[src/rtl/vip_frame_ctrl_if.sv]
// Bus bundle between the frame controller and its source RAM, the core's
// input/output FIFOs and the result RAM.
interface vip_frame_ctrl_if #(
  parameter int DWIDTH         = 32,
  parameter int NUM_CHANNEL_IN = 8,
  parameter int AW             = 12
) ();
  logic [AW-1:0]                    src_addr;
  logic                             src_rden;
  logic [NUM_CHANNEL_IN*DWIDTH-1:0] src_rdata;
  logic [NUM_CHANNEL_IN*DWIDTH-1:0] fifo_in_data;
  logic                             fifo_in_wrreq;
  logic                             fifo_in_full;
  logic [DWIDTH:0]                  fifo_out_data;
  logic                             fifo_out_rdreq;
  logic                             fifo_out_empty;
  logic [AW-1:0]                    dst_addr;
  logic                             dst_wren;
  logic [DWIDTH:0]                  dst_wdata;

  modport master (
    output src_addr, src_rden, fifo_in_data, fifo_in_wrreq,
           fifo_out_rdreq, dst_addr, dst_wren, dst_wdata,
    input  src_rdata, fifo_in_full, fifo_out_data, fifo_out_empty
  );

  modport slave (
    input  src_addr, src_rden, fifo_in_data, fifo_in_wrreq,
           fifo_out_rdreq, dst_addr, dst_wren, dst_wdata,
    output src_rdata, fifo_in_full, fifo_out_data, fifo_out_empty
  );
endinterface

[src/rtl/vip_frame_ctrl.sv]
// Frame controller: streams one frame from source RAM into the core's input
// FIFO while concurrently draining core results into the result RAM.
module vip_frame_ctrl #(
  parameter int DWIDTH         = 32,
  parameter int NUM_CHANNEL_IN = 8,
  parameter int WIDTH          = 56,
  parameter int HEIGHT         = 56,
  parameter int OUT_COUNT      = WIDTH*HEIGHT,
  parameter int AW             = 12
) (
  input  logic clock,
  input  logic reset,
  input  logic start,
  output logic busy,
  output logic done,
  vip_frame_ctrl_if.master bus
);

  localparam int         PIX   = WIDTH*HEIGHT;
  localparam logic [AW:0] PIX_C = PIX[AW:0];
  localparam logic [AW:0] OUT_C = OUT_COUNT[AW:0];
  localparam logic [AW:0] ONE   = 1;

  typedef enum logic [1:0] {IDLE, RUN, DONE} state_t;

  state_t        state, state_nxt;
  logic [AW:0]   rd_cnt, feed_cnt, req_cnt, drain_cnt;
  logic [AW-1:0] src_addr_q;
  logic          rden_q, wrreq_q, rdreq_q, wren_q;
  logic          feed_last, drain_last;

  always_ff @(posedge clock) begin
    if (reset) state <= IDLE;
    else       state <= state_nxt;
  end

  // Look ahead by the write in flight so done follows the last write by one cycle.
  always_comb begin
    state_nxt  = state;
    feed_last  = (feed_cnt + (wrreq_q ? ONE : '0)) == PIX_C;
    drain_last = (drain_cnt + (wren_q ? ONE : '0)) == OUT_C;
    case (state)
      IDLE:    if (start) state_nxt = RUN;
      RUN:     if (feed_last && drain_last) state_nxt = DONE;
      DONE:    state_nxt = IDLE;
      default: state_nxt = IDLE;
    endcase
  end

  always_ff @(posedge clock) begin
    if (reset) begin
      rd_cnt     <= '0;
      feed_cnt   <= '0;
      req_cnt    <= '0;
      drain_cnt  <= '0;
      src_addr_q <= '0;
      rden_q     <= 1'b0;
      wrreq_q    <= 1'b0;
      rdreq_q    <= 1'b0;
      wren_q     <= 1'b0;
    end else begin
      rden_q  <= 1'b0;
      rdreq_q <= 1'b0;
      wrreq_q <= rden_q;
      wren_q  <= rdreq_q;
      if (state == IDLE) begin
        rd_cnt    <= '0;
        feed_cnt  <= '0;
        req_cnt   <= '0;
        drain_cnt <= '0;
      end else begin
        if (state == RUN && !bus.fifo_in_full && rd_cnt < PIX_C) begin
          rden_q     <= 1'b1;
          src_addr_q <= rd_cnt[AW-1:0];
          rd_cnt     <= rd_cnt + ONE;
        end
        if (wrreq_q) feed_cnt <= feed_cnt + ONE;
        if (state == RUN && !bus.fifo_out_empty && req_cnt < OUT_C) begin
          rdreq_q <= 1'b1;
          req_cnt <= req_cnt + ONE;
        end
        if (wren_q) drain_cnt <= drain_cnt + ONE;
      end
    end
  end

  // RAM and FIFO read data already lag their strobes by one cycle, so the
  // delayed write strobes line up with them without another data register.
  assign bus.src_addr       = src_addr_q;
  assign bus.src_rden       = rden_q;
  assign bus.fifo_in_wrreq  = wrreq_q;
  assign bus.fifo_in_data   = wrreq_q ? bus.src_rdata : '0;
  assign bus.fifo_out_rdreq = rdreq_q;
  assign bus.dst_wren       = wren_q;
  assign bus.dst_addr       = drain_cnt[AW-1:0];
  assign bus.dst_wdata      = wren_q ? bus.fifo_out_data : '0;
  assign busy               = (state == RUN);
  assign done               = (state == DONE);

endmodule

[src/flat_wrapper.sv]
// flat-port wrapper written by rule: the top's interface ports become plain ports
module vip_frame_ctrl_flat 
#(
  parameter int DWIDTH         = 32,
  parameter int NUM_CHANNEL_IN = 8,
  parameter int WIDTH          = 56,
  parameter int HEIGHT         = 56,
  parameter int OUT_COUNT      = WIDTH*HEIGHT,
  parameter int AW             = 12
)
  (clock, reset, start, busy, done, bus_src_addr, bus_src_rden, bus_fifo_in_data, bus_fifo_in_wrreq, bus_fifo_out_rdreq, bus_dst_addr, bus_dst_wren, bus_dst_wdata, bus_src_rdata, bus_fifo_in_full, bus_fifo_out_data, bus_fifo_out_empty);
  vip_frame_ctrl_if #(.DWIDTH(DWIDTH), .NUM_CHANNEL_IN(NUM_CHANNEL_IN), .AW(AW)) bus_i ();
  input  logic clock;
  input  logic reset;
  input  logic start;
  output logic busy;
  output logic done;
  output wire logic [$bits(bus_i.src_addr)-1:0] bus_src_addr;
  output wire logic [$bits(bus_i.src_rden)-1:0] bus_src_rden;
  output wire logic [$bits(bus_i.fifo_in_data)-1:0] bus_fifo_in_data;
  output wire logic [$bits(bus_i.fifo_in_wrreq)-1:0] bus_fifo_in_wrreq;
  output wire logic [$bits(bus_i.fifo_out_rdreq)-1:0] bus_fifo_out_rdreq;
  output wire logic [$bits(bus_i.dst_addr)-1:0] bus_dst_addr;
  output wire logic [$bits(bus_i.dst_wren)-1:0] bus_dst_wren;
  output wire logic [$bits(bus_i.dst_wdata)-1:0] bus_dst_wdata;
  input wire logic [$bits(bus_i.src_rdata)-1:0] bus_src_rdata;
  input wire logic [$bits(bus_i.fifo_in_full)-1:0] bus_fifo_in_full;
  input wire logic [$bits(bus_i.fifo_out_data)-1:0] bus_fifo_out_data;
  input wire logic [$bits(bus_i.fifo_out_empty)-1:0] bus_fifo_out_empty;
  assign bus_src_addr = bus_i.src_addr;
  assign bus_src_rden = bus_i.src_rden;
  assign bus_fifo_in_data = bus_i.fifo_in_data;
  assign bus_fifo_in_wrreq = bus_i.fifo_in_wrreq;
  assign bus_fifo_out_rdreq = bus_i.fifo_out_rdreq;
  assign bus_dst_addr = bus_i.dst_addr;
  assign bus_dst_wren = bus_i.dst_wren;
  assign bus_dst_wdata = bus_i.dst_wdata;
  assign bus_i.src_rdata = bus_src_rdata;
  assign bus_i.fifo_in_full = bus_fifo_in_full;
  assign bus_i.fifo_out_data = bus_fifo_out_data;
  assign bus_i.fifo_out_empty = bus_fifo_out_empty;
  vip_frame_ctrl #(.DWIDTH(DWIDTH), .NUM_CHANNEL_IN(NUM_CHANNEL_IN), .WIDTH(WIDTH), .HEIGHT(HEIGHT), .OUT_COUNT(OUT_COUNT), .AW(AW)) u_core (.clock(clock), .reset(reset), .start(start), .busy(busy), .done(done), .bus(bus_i));
endmodule
[config.mk]
export PLATFORM = asap7
export DESIGN_NAME = vip_frame_ctrl_flat
export DESIGN_NICKNAME = d
export VERILOG_FILES = /design/src/rtl/vip_frame_ctrl_if.sv /design/src/rtl/vip_frame_ctrl.sv /design/src/flat_wrapper.sv
export SDC_FILE = /design/constraint.sdc
export NUM_CORES = 1
export LEC_CHECK = 0
export BUFFER_PORTS_ARGS = -buffer_cell BUFx2_ASAP7_75t_R
export CELL_PAD_IN_SITES_DETAIL_PLACEMENT = 0
export CELL_PAD_IN_SITES_GLOBAL_PLACEMENT = 1
export CORE_AREA = 0.5 0.5 20.7 20.9
export CORNER = BC
export CTS_CLUSTER_SIZE = 14
export DETAILED_ROUTE_END_ITERATION = 12
export DIE_AREA = 0 0 21.2 21.4
export PLACE_DENSITY = 0.72
export SLEW_MARGIN = 20
export SYNTH_ARGS = -nofsm -noshare
export SYNTH_HDL_FRONTEND = slang
export SYNTH_SLANG_ARGS = --single-unit
[constraint.sdc]
# times in ps, capacitances in fF
create_clock -name clock -period 200 [get_ports clock]
set_input_delay 10 -clock clock [delete_from_list [all_inputs] [get_ports clock]]
set_output_delay 10 -clock clock [all_outputs]
set_load 1 [all_outputs]
==> impl_metrics.yaml, run 1 <==
die:
  core_area_um2: 407.9
  die_x_um: 21.20
  die_height_um: 21.40
  start_util_pct: 18.18
  die_area_um2: 453.7
  rows: 75
  io-pin-count: 613
critical_path:
  cp-startpoint: "u_core.bus.fifo_in_wrreq$_SDFF_PP0_"
  crit_required_ps: 247
  arrival_ps: 244
  worst-path-buf-inv: 0
  critical_path_class: "register to register"
  slowest_stage: "DFFHQNx2"
  worstPathCellList: "OR5x1 -> OR4x1 -> XOR2x2 -> OR5x1 -> OA21x2"
  crit_fanout: 4
  reg2reg_depth: 5
  cp-end-kind: "register"
  critical_path.reg2reg.endpoint: "u_core.state[0]$_SDFFE_PP0P_"
  crit_family: "simple AND/OR/NAND/NOR gates"
  max_stage_delay_ps: 45
  start_kind: "register"
  worstReg2RegStart: "u_core.bus.fifo_in_wrreq$_SDFF_PP0_"
  ff2ff_setup_slack_ps: 4
  worstSetupPathDepth: 5
  crit_top_cell: "OR5x1"
cts:
  cts_sinks: 70
  clock-root-buffer: "BUFx4"
  cts_tree: "done"
  ctsLongestPathBuffers: 2
  path_clk_slew_ps: 18
  clk_latency_ps: 46
  htree_num_levels: 3
  numCtsBuffers: 9
timing:
  max_slew_margin_pct: 72.39
  period_minus_slack_ps: 196.3
  timing.final.crit_share_pct: 98.17
  setup_viol: 0
  hold_violations: 0
  fin_skew_ps: 3.288
  holdWs_ps: 7.007
  rsz0062_at_grt: "yes"
  fmax_mhz: 5093
  worst_pin_slew_ps: 88.37
  slew_violations: 0
cells_and_area:
  layout_common_cells: "BUFx2, AND2x2, DFFHQNx1"
  syn_to_final_growth_pct: 73.91
  antenna_cells: 0
  fillCellCount: 2002
  multi_input_comb_area_um2: 47.44
  final_common_cell: "BUFx2"
  drive_gt1_share_pct: 79.61
  ff_latch_area_um2: 20.43
  fin_nets: 1613
place:
  dpl.hpwl_um: 3550
  port_buffers: 612
  gp_congestion: 0.7559
logic_synthesis:
  ys_ff_latch: 70
  yosysWarningCount: 1
  synth_top_area_cell: "AND2x2"
  synth_cell_type_count: 31
  synth_seq_area_share_pct: 27.53
  netlist_top_cells_area: "AND2x2, DFFHQNx1, BUFx2"
  syn_nets: 972
  synth_top_area_share_pct: 35.98
  syn_inst: 678
  synthesis.area_um2: 74.15
  syn_area_per_cell_um2: 0.1094
pwr:
  leakagePower_nw: 98.87
  powerDensity_nw_per_um2: 8781
  power_mw: 1.132
  peakVddDrop_mv: 3.500
min_path:
  worstHoldStart: "bus_fifo_out_empty"
  whs_path_depth: 5
  whs_endpoint: "u_core.bus.fifo_out_rdreq$_SDFF_PP0_"
  hp-class: "input port to register"
grt:
  grt.total_usage_pct: 9.990
  grt_max_degree: 42
  overflow: 0
  grt_pass1_wl_um: 5403
  grt_pass1_vias: 8700
detailed_routing:
  first_pass_iters: 4
  via_per_inst: 6.000
  m4WireLength_um: 665
  vias: 8844
  wl_per_cell_um: 2.680
  drc: 0
  routed_wl_um: 3950
  m2_length_um: 1267
  drtIter0Drc: 191
  m3_length_um: 1404
  ant_nets: 0
run_status:
  outcome: "finished clean"
job:
  drv_cap: 0
==> layer usage <==
layer	track usage, %	vias up	share of wire (%)
M1	-	3417	-
M2	18.57	4145	32
M3	15.14	822	36
M4	7.963	442	17
M5	8.488	10	15
M6	0.6700	8	0.66
M7	0	-	0
==> cell type report <==
type | instances | area share (%)
clock buffer | 13 | 1.097
clock inverter | 3 | 0.1696
inverter | 54 | 1.922
multi-input combinational | 498 | 36.79
sequential | 70 | 15.84
tap | 150 | 3.392
timing repair buffer | 684 | 40.66
timing repair inverter | 2 | 0.1357
==> where the power goes <==
part	internal (mW)	total (mW)	leakage (nW)	switching [mW]
registers	0.534	0.538	11.6	0.00344
clock network	0.173	0.363	1.23	0.190
logic	0.148	0.232	86.1	0.0838
==> through the flow <==
step                area, um^2  setup slack [ps]  TNS (ps)  util, %  std cells
floorplan                74.18            -12.29    -18.80        -        678
global placement         124.5             3.487         0    30.52       1445
detailed placement       124.5             3.374         0    30.52       1445
CTS                      128.0             1.105         0    31.39       1469
global route             129.0            -1.706    -13.13    31.62       1474
finish                   129.0             3.662         0    31.62       1474
==> what timing repair did <==
| action | in CTS | in global routing |
|---|---|---|
| pin swaps | 0 | 6 |
| endpoints found under the hold margin | 7 | 0 |
| hold buffers | 5 | 0 |
| gates resized for setup | 28 | 10 |
| setup endpoints to repair | 241 | 177 |
| setup buffers | 0 | 3 |
| gates cloned | 3 | 2 |
==> Yosys cell counts (all sizes together) <==
cell    count
AND2      305
DFFHQN     70
BUF        56
INV        54
AND3       33
OR3        19
AO21       18
OR4        16
NAND2      14
OA211      11
OAI21      11
OR5        10
XNOR2      10
AND4        9
NOR2        9
OR2         8
XOR2        7
AOI21       4
NOR3        4
OA21        4
AO221       2
AO31        1
AO32        1
NAND3       1
OA31        1
==> worst reg2reg max path, stage by stage, from the launching register on <==
cell      delay (ps)
DFFHQNx2          45
OR5x1             40
OR4x1             33
XOR2x2            22
OR5x1             37
OA21x2            20
==> state kept, by name (all words and copies together) (netlist names) <==
name / count
u_core.drain_cnt: 13
u_core.feed_cnt: 13
u_core.rd_cnt: 13
u_core.req_cnt: 13
u_core.bus.src_addr: 12
u_core.state: 2
u_core.bus.dst_wren: 1
u_core.bus.fifo_in_wrreq: 1
u_core.bus.fifo_out_rdreq: 1
u_core.bus.src_rden: 1
==> how the worst max path moves through the flow <==
stage                                   end
2_1_floorplan  u_core.state[1]$_SDFFE_PP0P_
3_3_place_gp   u_core.state[1]$_SDFFE_PP0P_
3_5_place_dp   u_core.state[1]$_SDFFE_PP0P_
4_1_cts               bus_fifo_in_data[182]
5_1_grt               bus_fifo_in_data[215]
6_report       u_core.state[0]$_SDFFE_PP0P_
==> logic make-up (layout without fill, tap and decap cells) <==
group,after synthesis,in the layout,synth area share [%]
simple gates,428,428,52.04
buf+inv,110,756,8.808
flops,70,70,27.53
compound gates,53,53,7.924
xor+xnor,17,17,3.696
Note: power is estimated with default switching activity, not from simulation.
==> run 2, diff against run 1 <==
--- a/config.mk
+++ b/config.mk
@@ -14,6 +14,7 @@
 export DETAILED_ROUTE_END_ITERATION = 12
 export DIE_AREA = 0 0 21.2 21.4
 export PLACE_DENSITY = 0.72
+export SETUP_SLACK_MARGIN = 30.0
 export SLEW_MARGIN = 20
 export SYNTH_ARGS = -nofsm -noshare
 export SYNTH_HDL_FRONTEND = slang
==> constraint.sdc (replaced) <==
# times in ps, capacitances in fF
create_clock -name clock -period 170 [get_ports clock]
set_input_delay 8.5 -clock clock [delete_from_list [all_inputs] [get_ports clock]]
set_output_delay 8.5 -clock clock [all_outputs]
set_load 1 [all_outputs]
==> impl_metrics.yaml, run 2 (synthesis results as in run 1) <==
grt:
  overflow: 0
  grt_pass1_wl_um: 5624
  grt.total_usage_pct: 10.40
  grt_max_degree: 46
  grt_pass1_vias: 8834
cts:
  htree_num_levels: 3
  cts_sinks: 70
  ctsLongestPathBuffers: 2
  clock-root-buffer: "BUFx4"
  clk_latency_ps: 46
  cts_tree: "done"
  numCtsBuffers: 9
  path_clk_slew_ps: 17
timing:
  slew_violations: 0
  setup_viol: 319
  holdWs_ps: 5.350
  timing.final.crit_share_pct: 114.6
  rsz0062_at_grt: "yes"
  worst_pin_slew_ps: 45.16
  fin_skew_ps: 3.259
  fmax_mhz: 5132
  post-route-worst-setup-slack_ps: -24.87
  max_slew_margin_pct: 85.89
  period_minus_slack_ps: 194.9
  hold_violations: 0
min_path:
  whs_path_depth: 5
  worstHoldStart: "bus_fifo_out_empty"
  whs_endpoint: "u_core.bus.fifo_out_rdreq$_SDFF_PP0_"
  hp-class: "input port to register"
critical_path:
  critical_path_class: "register to output port"
  reg2reg_depth: 6
  arrival_ps: 186
  ff2ff_setup_slack_ps: -23
  critical_path.reg2reg.endpoint: "u_core.state[1]$_SDFFE_PP0P_"
  cp-end-kind: "output port"
  crit_fanout: 6
  worstReg2RegStart: "u_core.bus.fifo_in_wrreq$_SDFF_PP0_"
  start_kind: "register"
  crit_required_ps: 162
cells_and_area:
  syn_to_final_growth_pct: 88.91
  fin_cells: 1504
  final_common_cell: "BUFx2"
  antenna_cells: 0
  fin_nets: 1643
  utilization_pct: 34.35
  layout_common_cells: "BUFx2, AND2x2, BUFx3"
  drive_gt1_share_pct: 80.58
place:
  dp_slack_ps: -29.56
  gp_congestion: 0.6649
  dpl.hpwl_um: 3620
  port_buffers: 612
  place_inst: 1469
detailed_routing:
  vias: 8858
  via_per_inst: 5.890
  ant_nets: 0
  routed_wl_um: 4101
  m2_length_um: 1387
  drc: 0
  first_pass_iters: 4
  drtIter0Drc: 137
  m3_length_um: 1287
  m4WireLength_um: 685
  wl_per_cell_um: 2.727
die:
  die_x_um: 21.20
  core_area_um2: 407.9
  die_height_um: 21.40
  io-pin-count: 613
  start_util_pct: 18.18
  die_area_um2: 453.7
  rows: 75
run_status:
  outcome: "complete, but fails checks"
  violations: "setup timing"
pwr:
  power_mw: 1.421
  powerDensity_nw_per_um2: 10140
  peakVddDrop_mv: 4.286
  leakagePower_nw: 117.0
job:
  drv_cap: 0
-- run 2: cell count changes in the layout (fill, tap and decap cells not counted), sizes merged --
cell	before	now
BUF	697	730
INV	59	56
-- run 2: through the flow --
step	cell area (um^2)	TNS (ps)
after floorplan	74.77	-288.7
after global placement	127.6	-332.0
after detailed placement	127.6	-367.6
after CTS	135.1	-5198
after global routing	140.1	-7686
final	140.1	-5427
-- run 2: how the worst max path moves through the flow --
stage / start / end / cells after the start
detailed placement: u_core.bus.dst_wren$_SDFF_PP0_ / u_core.state[1]$_SDFFE_PP0P_ / 5
global route: u_core.bus.fifo_in_wrreq$_SDFF_PP0_ / bus_fifo_in_data[151] / 6
finish: u_core.bus.fifo_in_wrreq$_SDFF_PP0_ / bus_fifo_in_data[116] / 6
global placement: u_core.drain_cnt[3]$_SDFFE_PP0P_ / u_core.state[1]$_SDFFE_PP0P_ / 5
floorplan: u_core.bus.dst_wren$_SDFF_PP0_ / u_core.state[1]$_SDFFE_PP0P_ / 6
CTS: u_core.drain_cnt[3]$_SDFFE_PP0P_ / u_core.state[1]$_SDFFE_PP0P_ / 5
-- run 2: layout make-up --
| type | count | area, um^2 |
|---|---|---|
| clock buffers | 15 | 1.895 |
| fillers | 2022 | 267.8 |
| clock inverters | 1 | 0.07290 |
| flip-flops and latches | 70 | 20.46 |
| multi-input cells | 498 | 50.37 |
| repair inverters | 1 | 0.1458 |
| repair buffers | 715 | 60.23 |
| inverters | 54 | 2.537 |
| well taps | 150 | 4.374 |
-- run 2: critical path: stages (launching register included) --
cell	delay [ps]
DFFHQNx2	45
BUFx6f	21
INVx8	13
BUFx12f	16
BUFx12f	14
AND2x4	14
BUFx6f	11
-- run 2: layer usage --
| metal | GRT usage [%] | vias to the layer above | part of all wire [%] |
|---|---|---|---|
| M5 | 11.02 | 0 | 18 |
| M3 | 13.61 | 827 | 31 |
| M2 | 19.84 | 4108 | 34 |
| M1 | - | 3477 | - |
| M4 | 8.865 | 446 | 17 |
| M7 | 0 | - | 0 |
| M6 | 0 | 0 | 0 |
-- run 2: repair_timing --
action / in CTS / in global routing
endpoints found under the hold margin: 7 / 0
setup endpoints to repair: 361 / 367
setup buffers: 1 / 1
pin swaps: 25 / 12
gates resized for setup: 79 / 112
hold buffers: 6 / 0
cloned: 8 / 3
-- run 2: where the power goes --
group	total (mW)	internal [mW]	leakage, nW	switching, mW
sequential	0.633	0.629	11.6	0.00388
clock	0.493	0.271	1.58	0.222
combinational	0.296	0.187	104	0.109
==> run 3, diff against run 2 <==
--- a/config.mk
+++ b/config.mk
@@ -8,12 +8,12 @@
 export BUFFER_PORTS_ARGS = -buffer_cell BUFx2_ASAP7_75t_R
 export CELL_PAD_IN_SITES_DETAIL_PLACEMENT = 0
 export CELL_PAD_IN_SITES_GLOBAL_PLACEMENT = 1
-export CORE_AREA = 0.5 0.5 20.7 20.9
+export CORE_AREA = 0.5 0.5 20.4 20.6
 export CORNER = BC
 export CTS_CLUSTER_SIZE = 14
 export DETAILED_ROUTE_END_ITERATION = 12
-export DIE_AREA = 0 0 21.2 21.4
-export PLACE_DENSITY = 0.72
+export DIE_AREA = 0 0 20.9 21.1
+export PLACE_DENSITY = 0.71
 export SETUP_SLACK_MARGIN = 30.0
 export SLEW_MARGIN = 20
 export SYNTH_ARGS = -nofsm -noshare
==> constraint.sdc (replaced) <==
# times in ps, capacitances in fF
create_clock -name clock -period 250 [get_ports clock]
set_input_delay 12.5 -clock clock [delete_from_list [all_inputs] [get_ports clock]]
set_output_delay 12.5 -clock clock [all_outputs]
set_load 1 [all_outputs]
==> impl_metrics.yaml, run 3 (synthesis results as in run 1) <==
die:
  die_x_um: 20.90
  start_util_pct: 18.73
  die_area_um2: 441.0
  die_height_um: 21.10
  io-pin-count: 613
  rows: 74
  core_area_um2: 396.0
timing:
  period_minus_slack_ps: 214.0
  rsz0062_at_grt: "yes"
  fin_skew_ps: 2.724
  hold_violations: 0
  fmax_mhz: 4672
  worst_pin_slew_ps: 89.07
  max_slew_margin_pct: 72.17
  finalSetupTns_ps: 0
  timing.final.crit_share_pct: 85.61
  post-route-worst-setup-slack_ps: 35.97
  slew_violations: 0
  setup_viol: 0
cts:
  cts_tree: "done"
  clk_latency_ps: 47
  numCtsBuffers: 9
  htree_num_levels: 3
  ctsLongestPathBuffers: 2
  path_clk_slew_ps: 17
  cts_sinks: 70
  clock-root-buffer: "BUFx4"
critical_path:
  ff2ff_setup_slack_ps: 36
  crit_family: "buffers and inverters"
  cp-end-kind: "output port"
  slowest_stage: "DFFHQNx1"
  reg2reg_depth: 5
  crit_fanout: 48
  crit_required_ps: 238
  arrival_ps: 202
  max_stage_delay_ps: 40
  critical_path.reg2reg.endpoint: "u_core.state[0]$_SDFFE_PP0P_"
  worst-path-buf-inv: 4
  start_kind: "register"
  worstReg2RegStart: "u_core.feed_cnt[0]$_SDFFE_PP0P_"
  worstPathCellList: "BUFx3 -> INVx8 -> BUFx12f -> AND2x2 -> BUFx2"
  critical_path_class: "register to output port"
detailed_routing:
  m2_length_um: 1250
  drtIter0Drc: 116
  m4WireLength_um: 750
  m3_length_um: 1152
  routed_wl_um: 3867
  drc: 0
  via_per_inst: 5.905
  wl_per_cell_um: 2.725
  vias: 8379
  first_pass_iters: 6
  ant_nets: 0
cells_and_area:
  multi_input_comb_area_um2: 47.22
  fillCellCount: 1970
  ff_latch_area_um2: 20.41
  fin_cells: 1419
  layout_common_cells: "BUFx2, AND2x2, DFFHQNx1"
  antenna_cells: 0
  utilization_pct: 31.23
  fin_nets: 1560
  drive_gt1_share_pct: 78.68
  syn_to_final_growth_pct: 66.75
  final_common_cell: "BUFx2"
run_status:
  outcome: "finished clean"
pwr:
  powerDensity_nw_per_um2: 7601
  peakVddDrop_mv: 3.362
  leakagePower_nw: 89.99
  power_uw: 939.8
min_path:
  whs_endpoint: "u_core.bus.src_rden$_SDFF_PP0_"
  worstHoldStart: "bus_fifo_in_full"
  whs_path_depth: 4
  hp-class: "input port to register"
grt:
  grt_pass1_vias: 8267
  grt.total_usage_pct: 10.11
  grt_max_degree: 48
  overflow: 0
  grt_pass1_wl_um: 5321
place:
  gp_congestion: 0.6669
  dp_slack_ps: 32.71
  place_inst: 1397
  dpl.hpwl_um: 3502
  port_buffers: 612
job:
  drv_cap: 0
## run 3: cell count changes in the layout (fill, tap and decap cells not counted), sizes merged
cell and delta:
BUF -82, INV -1
## run 3: stage by stage
step                      area (um^2)  hold slack (ps)
after global placement          120.7            30.67
after CTS                       123.0            6.386
after global routing            123.7            7.040
after floorplan                 74.15            7.706
final                           123.7            6.527
after detailed placement        120.7            29.32
## run 3: worst max path at each step
stage | from | endpoint | slack, ps | cells past startpoint
after floorplan | u_core.drain_cnt[2]$_SDFFE_PP0P_ | u_core.state[1]$_SDFFE_PP0P_ | 37 | 6
after global placement | u_core.feed_cnt[0]$_SDFFE_PP0P_ | u_core.state[0]$_SDFFE_PP0P_ | 35 | 5
after detailed placement | u_core.feed_cnt[0]$_SDFFE_PP0P_ | u_core.state[0]$_SDFFE_PP0P_ | 33 | 5
after CTS | u_core.bus.fifo_in_wrreq$_SDFF_PP0_ | bus_fifo_in_data[112] | 28 | 5
after global routing | u_core.bus.fifo_in_wrreq$_SDFF_PP0_ | bus_fifo_in_data[56] | 23 | 5
final | u_core.bus.fifo_in_wrreq$_SDFF_PP0_ | bus_fifo_in_data[182] | 36 | 5
## run 3: layer usage
metal | vias to the layer above | GRT usage (%) | share of wire, %
M7 | - | 0 | 0
M6 | 8 | 0 | 0
M5 | 14 | 10.91 | 18
M4 | 449 | 9.350 | 19
M3 | 793 | 12.62 | 30
M2 | 3804 | 19.28 | 32
M1 | 3311 | - | -
## run 3: worst reg2reg max path, stage by stage (launching register included)
cell,delay [ps]
DFFHQNx1,49
OR5x2,50
OR4x1,34
XOR2x2,21
OR5x1,39
OA21x2,20
## run 3: area by class of cell
class                           count  share of cell area (%)
Timing Repair Buffer              633                   38.26
Clock inverter                      1                 0.05896
Inverter                           54                   1.993
Tap cell                          148                   3.490
Sequential cell                    70                   16.51
Clock buffer                       15                   1.497
Multi-Input combinational cell    498                   38.19
## run 3: repair_timing
action / in CTS / in global routing
pin swaps: 0 / 0
hold endpoints to repair: 7 / 0
gates resized for setup: 3 / 13
endpoints found under the setup margin: 217 / 199
setup buffers: 0 / 0
gates cloned: 0 / 1
hold buffers: 5 / 0
## run 3: where the power goes
group          leakage (nW)  total [mW]  internal (mW)  switching [mW]
sequential             11.5       0.430          0.428         0.00289
clock                  1.54       0.330          0.180           0.150
combinational          76.9       0.180          0.116          0.0638
total                  90.0       0.940          0.723           0.217
